<file path="config.mk">
export PLATFORM = ihp-sg13g2
export DESIGN_NAME = best_weight_tracker
export DESIGN_NICKNAME = d
export VERILOG_FILES = /design/src/rtl/best_weight_pkg.sv /design/src/rtl/weight_bank_ram.sv /design/src/rtl/best_weight_tracker.sv
export SDC_FILE = /design/constraint.sdc
export NUM_CORES = 1
export LEC_CHECK = 0
export ABC_AREA = 1
export BUFFER_PORTS_ARGS = -buffer_cell sg13g2_buf_2
export CAP_MARGIN = 20
export CORE_UTILIZATION = 45
export DETAILED_ROUTE_END_ITERATION = 10
export GPL_TIMING_DRIVEN = 1
export SETUP_SLACK_MARGIN = 0.3
export SYNTH_ARGS = -nofsm -noshare
export SYNTH_HDL_FRONTEND = slang
export SYNTH_SLANG_ARGS = --single-unit
</file>
<file path="constraint.sdc">
create_clock -name clk -period 4.01 [get_ports clk]
set_input_delay 0.6015 -clock clk [delete_from_list [all_inputs] [get_ports clk]]
set_output_delay 0.6015 -clock clk [all_outputs]
set_load 0.01 [all_outputs]
</file>
<file path="src/rtl/best_weight_pkg.sv">
// best_weight_pkg: shared FSM encoding, default widths and reset constants
// for the best-weight tracker slice.
package best_weight_pkg;

   typedef enum logic [1:0] {
      ST_IDLE    = 2'd0,
      ST_COLLECT = 2'd1,
      ST_COMPARE = 2'd2
   } tracker_state_t;

   localparam int unsigned DEF_BIT_WIDTH  = 32;
   localparam int unsigned DEF_EXTRA_BIT  = 2;
   localparam int unsigned DEF_WORD_WIDTH = DEF_BIT_WIDTH + DEF_EXTRA_BIT;

   // Error value held before any set has been stored
   localparam logic [DEF_BIT_WIDTH-1:0] RESET_ERROR = '1;

   function automatic int unsigned word_width(input int unsigned bit_width,
                                              input int unsigned extra_bit);
      return bit_width + extra_bit;
   endfunction

endpackage

</file>
<file path="src/rtl/weight_bank_ram.sv">
// weight_bank_ram: two banks of NUM_WEIGHTS words. One synchronous write
// port (bank + address), one synchronous read port with a registered output
// that can be forced to zero by the caller.
module weight_bank_ram #(
   parameter int unsigned WORD_WIDTH  = 34,
   parameter int unsigned NUM_WEIGHTS = 16,
   parameter int unsigned ADDR_WIDTH  = 4
) (
   input  logic                  clk,
   input  logic                  rst_n,
   input  logic                  wr_en,
   input  logic                  wr_bank,
   input  logic [ADDR_WIDTH-1:0] wr_addr,
   input  logic [WORD_WIDTH-1:0] wr_data,
   input  logic                  rd_bank,
   input  logic [ADDR_WIDTH-1:0] rd_addr,
   input  logic                  rd_zero,
   output logic [WORD_WIDTH-1:0] rd_data
);

   localparam int unsigned DEPTH = 2 * NUM_WEIGHTS;
   localparam int unsigned IDX_W = ADDR_WIDTH + 1;

   logic [WORD_WIDTH-1:0] mem [DEPTH];

   // Bank 1 lives directly above bank 0
   function automatic logic [IDX_W-1:0] row(input logic bank,
                                            input logic [ADDR_WIDTH-1:0] addr);
      return (bank ? IDX_W'(NUM_WEIGHTS) : '0) + {1'b0, addr};
   endfunction

   // Write port: contents are intentionally not reset
   always_ff @(posedge clk) begin
      if (wr_en) begin
         mem[row(wr_bank, wr_addr)] <= wr_data;
      end
   end

   // Registered read port feeding BEST_WEIGHT
   always_ff @(posedge clk) begin
      if (!rst_n) begin
         rd_data <= '0;
      end else if (rd_zero) begin
         rd_data <= '0;
      end else begin
         rd_data <= mem[row(rd_bank, rd_addr)];
      end
   end

endmodule

</file>
<file path="src/rtl/best_weight_tracker.sv">
// best_weight_tracker: collects one weight set per epoch into the shadow
// bank and promotes it by flipping best_bank when its error is strictly
// lower than the stored best. Optional macro BEST_TRACK_PATIENCE_EN adds an
// early_stop output driven by a non-improving-epoch counter.
module best_weight_tracker
   import best_weight_pkg::*;
#(
   parameter int unsigned BIT_WIDTH   = DEF_BIT_WIDTH,
   parameter int unsigned EXTRA_BIT   = DEF_EXTRA_BIT,
   parameter int unsigned NUM_WEIGHTS = 16,
   parameter int unsigned ADDR_WIDTH  = 4,
   parameter int unsigned PATIENCE    = 8
) (
   input  logic                           clk,
   input  logic                           rst_n,
   input  logic                           epoch_start,
   input  logic                           weight_valid,
   input  logic [ADDR_WIDTH-1:0]          weight_addr,
   input  logic [BIT_WIDTH+EXTRA_BIT-1:0] weight_in,
   input  logic                           epoch_done,
   input  logic [BIT_WIDTH-1:0]           epoch_error,
   input  logic                           training_finish,
   input  logic [ADDR_WIDTH-1:0]          rd_addr,
   output logic [BIT_WIDTH+EXTRA_BIT-1:0] BEST_WEIGHT,
   output logic [BIT_WIDTH-1:0]           best_error,
   output logic                           best_valid,
   output logic                           best_updated,
   output logic                           epoch_dropped,
   output logic                           busy
`ifdef BEST_TRACK_PATIENCE_EN
   ,output logic                          early_stop
`endif
);

   localparam int unsigned WORD_W = word_width(BIT_WIDTH, EXTRA_BIT);
   localparam int unsigned CNT_W  = $clog2(NUM_WEIGHTS + 1);
   localparam logic [CNT_W-1:0]      FULL_CNT = CNT_W'(NUM_WEIGHTS);
   localparam logic [ADDR_WIDTH:0]   NUM_A    = (ADDR_WIDTH+1)'(NUM_WEIGHTS);

   tracker_state_t       state;
   logic [CNT_W-1:0]     beat_cnt;
   logic [BIT_WIDTH-1:0] err_latched;
   logic                 best_bank;

   logic wr_en;
   logic rd_zero;

   // Shadow-bank writes only while collecting and not being frozen
   always_comb begin
      wr_en   = (state == ST_COLLECT) && weight_valid && !training_finish &&
                ({1'b0, weight_addr} < NUM_A);
      rd_zero = !best_valid || ({1'b0, rd_addr} >= NUM_A);
   end

   weight_bank_ram #(
      .WORD_WIDTH  (WORD_W),
      .NUM_WEIGHTS (NUM_WEIGHTS),
      .ADDR_WIDTH  (ADDR_WIDTH)
   ) u_ram (
      .clk     (clk),
      .rst_n   (rst_n),
      .wr_en   (wr_en),
      .wr_bank (~best_bank),
      .wr_addr (weight_addr),
      .wr_data (weight_in),
      .rd_bank (best_bank),
      .rd_addr (rd_addr),
      .rd_zero (rd_zero),
      .rd_data (BEST_WEIGHT)
   );

`ifdef BEST_TRACK_PATIENCE_EN
   localparam int unsigned STALL_W = $clog2(PATIENCE + 1);
   localparam logic [STALL_W-1:0] STALL_MAX = STALL_W'(PATIENCE);
   logic [STALL_W-1:0] stall_cnt;
`endif

   // Epoch FSM with registered status outputs and promotion decision
   always_ff @(posedge clk) begin
      if (!rst_n) begin
         state         <= ST_IDLE;
         beat_cnt      <= '0;
         err_latched   <= '0;
         best_bank     <= 1'b0;
         best_error    <= '1;
         best_valid    <= 1'b0;
         best_updated  <= 1'b0;
         epoch_dropped <= 1'b0;
         busy          <= 1'b0;
`ifdef BEST_TRACK_PATIENCE_EN
         stall_cnt     <= '0;
         early_stop    <= 1'b0;
`endif
      end else begin
         best_updated  <= 1'b0;
         epoch_dropped <= 1'b0;
`ifdef BEST_TRACK_PATIENCE_EN
         if (stall_cnt == STALL_MAX) begin
            early_stop <= 1'b1;
         end
`endif
         if (training_finish) begin
            state <= ST_IDLE;
            busy  <= 1'b0;
         end else begin
            case (state)
               ST_IDLE: begin
                  if (epoch_start) begin
                     state    <= ST_COLLECT;
                     beat_cnt <= '0;
                     busy     <= 1'b1;
                  end
               end
               ST_COLLECT: begin
                  if (weight_valid && (beat_cnt != FULL_CNT)) begin
                     beat_cnt <= beat_cnt + 1'b1;
                  end
                  if (epoch_done) begin
                     err_latched <= epoch_error;
                     state       <= ST_COMPARE;
                  end
               end
               ST_COMPARE: begin
                  state <= ST_IDLE;
                  busy  <= 1'b0;
                  if (beat_cnt != FULL_CNT) begin
                     epoch_dropped <= 1'b1;
                  end else if (!best_valid || (err_latched < best_error)) begin
                     best_bank    <= ~best_bank;
                     best_error   <= err_latched;
                     best_valid   <= 1'b1;
                     best_updated <= 1'b1;
`ifdef BEST_TRACK_PATIENCE_EN
                     stall_cnt    <= '0;
`endif
                  end else begin
`ifdef BEST_TRACK_PATIENCE_EN
                     if (stall_cnt != STALL_MAX) begin
                        stall_cnt <= stall_cnt + 1'b1;
                     end
`endif
                  end
               end
               default: begin
                  state <= ST_IDLE;
                  busy  <= 1'b0;
               end
            endcase
         end
      end
   end

endmodule

</file>
**Word-level counts from Yosys, hierarchy flattened**

Memory sizes are Yosys's and may differ from the RTL's. A register that Yosys moved wholly into a read port is not among the register bits.
Index checks and enable logic that the tools add are counted.

- Memories kept: 1
- Logic and storage cells: 58
- Memory bits (writable): 1088
- Register bits after elaboration: 76

Memories:

| name | words | width | read ports | clocked after Yosys merged registers in | write ports | RTL line | RTL |
|---|---|---|---|---|---|---|---|
| u_ram.mem | 32 | 34 | 1 | 1 | 1 | weight_bank_ram.sv:24 | `logic [WORD_WIDTH-1:0] mem [DEPTH];` |

- Mux-type cells: 14
- Bitwise gates (word level): 6
- Add/subtract/negate cells: 3
- Eq/ne operators: 6
- $lt $le $gt $ge: 1
- Reduce and logical (&&, ||, !) cells: 18

Operator list:

| kind | number |
|---|---|
| 32-bit < comparator | 1 |
| 5-bit 2-to-1 mux | 4 |
| 5-bit by 4-bit adder with 5-bit output | 2 |
| 5-bit one-hot mux with 2 select lines | 1 |
| 4-bit AND reduction | 2 |
| 1-bit inverter | 6 |
| 2-bit AND reduction | 3 |
| 5-bit by 1-bit adder with 5-bit output (second input constant) | 1 |
| 1-bit 2-to-1 mux | 5 |
| 5-bit != test (second input constant) | 1 |
| 2-bit 2-to-1 mux | 2 |
| 2-bit != test (second input constant) | 2 |
| 2-bit one-hot mux with 2 select lines | 1 |
| 4-bit OR reduction | 1 |
| 1-bit logical AND | 3 |
| 1-bit logical NOT | 3 |
| 3-bit AND reduction | 1 |
| 3-bit OR reduction | 1 |
| 2-bit by 1-bit == test with 1-bit output (second input constant) | 1 |
| 2-bit == test (second input constant) | 1 |
| 2-bit logical NOT | 1 |
| 2-bit by 1-bit != test with 1-bit output (second input constant) | 1 |
| 1-bit one-hot mux with 2 select lines | 1 |
| 2-bit nonzero test | 1 |
| other kinds (2) | 2 |

**Depth between registers and ports, before layout**

- Depth in word-level cells: 5
- Gate-level depth with buffers: 24
- Gate-level depth less buffers: 21

**Hierarchy**

From an unflattened synthesis, not the netlist that was laid out.

- Cells, all modules: 6921
- Area, all modules: 112599.5 µm²

By module, submodules not included:

| module | area an instance (µm²) | sequential area each (µm²) | cells each | instances |
|---|---|---|---|---|
| weight_bank_ram | 105313.2 | 54965.4 | 6443 | 1 |
| best_weight_tracker | 7286.3 | 3723.1 | 478 | 1 |

**Least setup slack after synthesis**

Ideal clock, no wire load.

- Path type: input to register
- Start: in rd_addr[2]
- End: reg u_ram.rd_data[1] (read register of u_ram.mem)
- Arrival: 1.456 ns
- Library setup time: 0.138 ns
- Stages on the path: 9
- Setup slack: 2.416 ns
- Cell sequence: buf_2 buf_4 buf_4 buf_2 a21o_1 a21oi_1 o21ai_1 nand3_1 a221oi_1

- Word-level cells in the longest chain between the ends: 1

RTL lines:

| what | RTL line | RTL |
|---|---|---|
| start, declared | best_weight_tracker.sv:23 | `input logic [ADDR_WIDTH-1:0] rd_addr,` |
| 5-bit by 4-bit adder with 5-bit output | weight_bank_ram.sv:29 | `return (bank ? IDX_W'(NUM_WEIGHTS) : '0) + {1'b0, addr};` |
| end, declared | weight_bank_ram.sv:18 | `output logic [WORD_WIDTH-1:0] rd_data` |

No other way between the ends.
A chain may end at the register's enable or synchronous reset.

**Worst setup path after layout**

- Start: reg best_bank
- End: mem u_ram.mem[3][8]

- Word-level cells in the longest chain between the ends: 2

RTL lines:

| what | RTL line | RTL |
|---|---|---|
| start, declared | best_weight_tracker.sv:43 | `logic best_bank;` |
| start signal, assigned | best_weight_tracker.sv:129 | `best_bank <= ~best_bank;` |
| 5-bit 2-to-1 mux | weight_bank_ram.sv:29 |  |
| 5-bit by 4-bit adder with 5-bit output | weight_bank_ram.sv:29 |  |
| end, declared | weight_bank_ram.sv:24 |  |

No other way between the ends.

==> metrics.md <==
| Metric | Value |
|---|---|
| Standard cell core area | `231000 sq um` |
| Critical R2R Capture | `u_ram.mem[3][8]` |
| Die area | `267000 sq um` |
| Setup repair bufs after CTS | `0` |
| Leakage power of the design | `7.35 uW` |
| Worst vdd rail ir drop | `0.00841 V` |
| Crit path to | `u_ram.mem[3][8]` |
| Failing checks | `max-fanout violations` |
| H-tree level count | `5` |
| Antenna-violating nets left | `0` |
| Critical Path AT | `3.21 ns` |
| Worst setup EP type | `flop` |
| Vias | `49166` |
| Max_slew headroom | `0.677` |
| Worst setup skew after layout | `0.0122 ns` |
| Worst reg-to-reg setup slack | `1.08 ns` |
| Maximum number of pins on one net before global-route repair | `17` |
| Unrepaired setup endpoints after global routing | `no` |
| Total power consumption of the routed design | `29100 uW` |
| Cells after synthesis | `6446` |
| X dimension of the die | `517 microns` |
| Type of the setup path with the least slack | `reg2reg` |
| Cell type contributing the most total cell area after synthesis | `sg13g2_dfrbpq_1` |
| Detailed-placement wirelength estimate | `181 mm` |
| Antenna diode count | `0` |
| Clock sinks | `1198` |
| Number of remaining DRC errors | `0` |
| Final routed wirelength across all metal layers | `239 mm` |
| Register area share after synthesis | `0.562` |
| Maxcap violations | `0` |
| Min-delay worst type | `reg2reg` |
| Post-synthesis cell type count | `35` |
| Maximum root-to-sink buffer count | `4` |
| Mapped Area | `104000 sq um` |
| Maximum single-stage delay on the critical path | `0.47 ns` |
| Cell at the slowest stage of the critical path | `sg13g2_nand2_1` |
| Hold buffer count at cts | `0` |
| Depth of the worst register-to-register path | `8` |
| Seq cells post-synth | `1198` |
| TritonCTS clock tree | `built` |
| Transition at the pin with the smallest max-transition slack | `0.809 ns` |
| DR vias/cell | `5.97` |
| Initial cell density of the core | `0.452` |
| Total CTS buffers | `199` |
| Critical Path Source Type | `flop` |
| Post-placement cell area | `114000 sq um` |
| Number of endpoints failing setup at the final stage | `0` |
| Power per standard cell area | `235 nW/um^2` |
| Largest cells by area after synthesis | `sg13g2_dfrbpq_1 56%, sg13g2_o21ai_1 13%, sg13g2_nand2_1 8.7%, sg13g2_a21oi_1 5.3%, sg13g2_buf_2 2.6%` |
| GRT Resource Usage Total | `0.112` |
| Wire length of the first global-routing pass | `353 mm` |
| Fin crit period | `2.93 ns` |
| Hold WS | `0.286 ns` |
| Final core utilization | `0.534` |
| Share of cells above drive strength 1 | `0.0549` |
| Wire length per cell | `29.0 microns` |
| Area share of the leading cell type in the synthesized netlist | `0.562` |
| Worst setup path startpoint | `best_bank` |
| Antenna violations before repair | `4` |
| Area of all placed cells without fillers | `124000 sq um` |
| Row Count | `127` |
| Count of final hold-check violations | `0` |
| Run status | `complete, but fails checks` |
| Clock latency of the later-clocked register in the worst-skew pair | `0.43 ns` |
| Layout area overhead | `18.3%` |
| Worst-path fanout max | `8` |
| Placer Congestion | `0.493` |
| Yosys Warn Count | `1` |
| Cells resized by post-CTS repair | `0` |
| Cell breakdown of the critical path | `inv_1 > buf_1 > buf_1 > nor3_1 > nand2_1 > buf_1 > buf_1 > o21ai_1` |
| Worst Hold Launch | `u_ram.mem[15][12]` |
| Max-slew violation total from the final report | `0` |
| Instance count on the critical path | `8` |
| Crit path required time | `4.29 ns` |
| Worst Path Buf+Inv | `5` |
| Sum of overflow across all layers after global routing | `0` |
| Top achievable clock speed | `342 MHz` |
| Part of the cycle the worst path needs | `0.730` |
| Detailed Routing Iterations Pass 1 | `5` |
| Avg Synthesized Cell Area | `16.2 sq um` |
| Number of max-fanout violations in the final report | `1` |
| Final Net Count | `8304` |
| Final total negative setup slack | `0 ns` |
| Port bufs | `149` |
| Most repeated library cell on the critical path | `sg13g2_buf_1` |
| Number of primary I/O pins | `150` |
| Buffer type at the clock tree root | `sg13g2_buf_16` |
| Clock slew at reported path FFs | `0.02 ns` |
| Number of DRC markers in iteration 0 | `2950` |
| # Taps | `0` |
| Height of the die | `517 microns` |
| Kind of cell adding the most delay to the critical path | `buffers and inverters` |
| Launching point of the worst reg2reg path | `best_bank` |
| Via count of the first global-routing pass | `48044` |
[state kept, by name, summed over array words and instances, names as in the netlist]
register,flops
best_error,32
err_latched,32
state,2
epoch_dropped,1
best_bank,1
u_ram.mem,1088
best_valid,1
busy,1
u_ram.rd_data,34
beat_cnt,5
best_updated,1
[logic make-up after synthesis]
logic type,after synthesis,synth area share
AO/OA/AOI/OAI,2384,0.214
XOR/XNOR,1,0.000139
buffers and inverters,1033,0.0863
flip-flops,1198,0.562
multiplexers,1,0.000174
other,1,0.0000695
AND/OR/NAND/NOR,1828,0.137
[synth_stat cells]
library cell     number
sg13g2_nand2_2       43
sg13g2_dfrbpq_1    1198
sg13g2_nor2_2         6
sg13g2_nor2b_1       12
sg13g2_nor2_1        58
sg13g2_nor3_1        25
sg13g2_tiehi          1
sg13g2_a22oi_1       67
sg13g2_and4_1         1
sg13g2_a21oi_2        1
sg13g2_buf_4        108
sg13g2_nand2_1     1256
sg13g2_and3_1         5
sg13g2_nand3b_1       2
sg13g2_buf_1        188
sg13g2_nor4_1         2
sg13g2_nor3_2         1
sg13g2_inv_4          2
sg13g2_inv_1        382
sg13g2_buf_2        296
sg13g2_nor4_2         2
sg13g2_and2_1        43
sg13g2_nand2b_1      99
sg13g2_nor2b_2        1
sg13g2_inv_2          8
sg13g2_nand3_1      270
sg13g2_mux2_1         1
sg13g2_a21o_1       122
sg13g2_buf_16         4
sg13g2_nand4_1        2
sg13g2_a21oi_1      616
sg13g2_o21ai_1     1550
sg13g2_xnor2_1        1
sg13g2_buf_8         45
sg13g2_a221oi_1      28
[tightest hold or removal path: cells and delay by family, from the launching register on]
family,cells,cell delay [ns]
AO/OA/AOI/OAI,1,0.04
flip-flops,1,0.17
AND/OR/NAND/NOR,1,0.04
[per-stage QoR]
step	setup WS, ns	instances
finish	1.08	8233
detailed placement	0.980	8023
floorplan	2.42	7643
global placement	1.01	8023
global route	0.825	8233
CTS	0.978	8233
[per-layer routing]
metal   global-route usage  wire [microns]
Metal5                   0             335
Metal4             0.00261            9830
Metal3               0.186          108000
Metal2               0.266          120000
[power by group]
group	switching (uW)	internal, uW	total [uW]
logic	794	307	1100
registers	90.8	16500	16600
clock network	3790	7580	11400
total	4670	24400	29100
[layout make-up]
class | count | area, sq um
Fill cell | 12939 | 108000
Sequential cell | 1198 | 58700
Inverter | 392 | 2160
Multi-Input combinational cell | 4214 | 36700
Clock inverter | 1 | 7.26
Timing Repair Buffer | 1021 | 7760
Clock buffer | 209 | 9480
Tie cell | 1198 | 8690
[placed cells by master, fill, tap and decap left out]
cell,count
sg13g2_mux2_1,1
sg13g2_buf_2,175
sg13g2_a21oi_2,1
sg13g2_and2_1,43
sg13g2_buf_8,1
sg13g2_dfrbpq_1,1198
sg13g2_nand4_1,2
sg13g2_a22oi_1,67
sg13g2_nand3_1,270
sg13g2_tiehi,1198
sg13g2_nand2b_1,99
sg13g2_inv_4,2
sg13g2_nand2_2,43
sg13g2_xnor2_1,1
sg13g2_nor2_2,6
sg13g2_nor3_2,1
sg13g2_o21ai_1,1550
sg13g2_a21oi_1,616
sg13g2_inv_1,382
sg13g2_nand3b_1,2
sg13g2_buf_1,843
sg13g2_buf_4,2
sg13g2_nor2b_1,12
sg13g2_a221oi_1,28
sg13g2_a21o_1,122
sg13g2_inv_2,9
sg13g2_nor2_1,58
sg13g2_and3_1,5
sg13g2_nor4_2,2
sg13g2_buf_16,209
sg13g2_and4_1,1
sg13g2_nand2_1,1256
sg13g2_nor2b_2,1
sg13g2_nor3_1,25
sg13g2_nor4_1,2
[how the worst min path moves through the flow]
stage | end | slack, ns | cells past startpoint
floorplan | u_ram.mem[29][6] | 0.26 | 2
global placement | u_ram.mem[7][16] | 0.28 | 2
detailed placement | u_ram.mem[2][17] | 0.28 | 2
CTS | err_latched[0] | 0.24 | 3
global route | err_latched[0] | 0.26 | 3
finish | u_ram.mem[15][12] | 0.29 | 2
No activity file was read; power rests on OpenSTA's default activity.
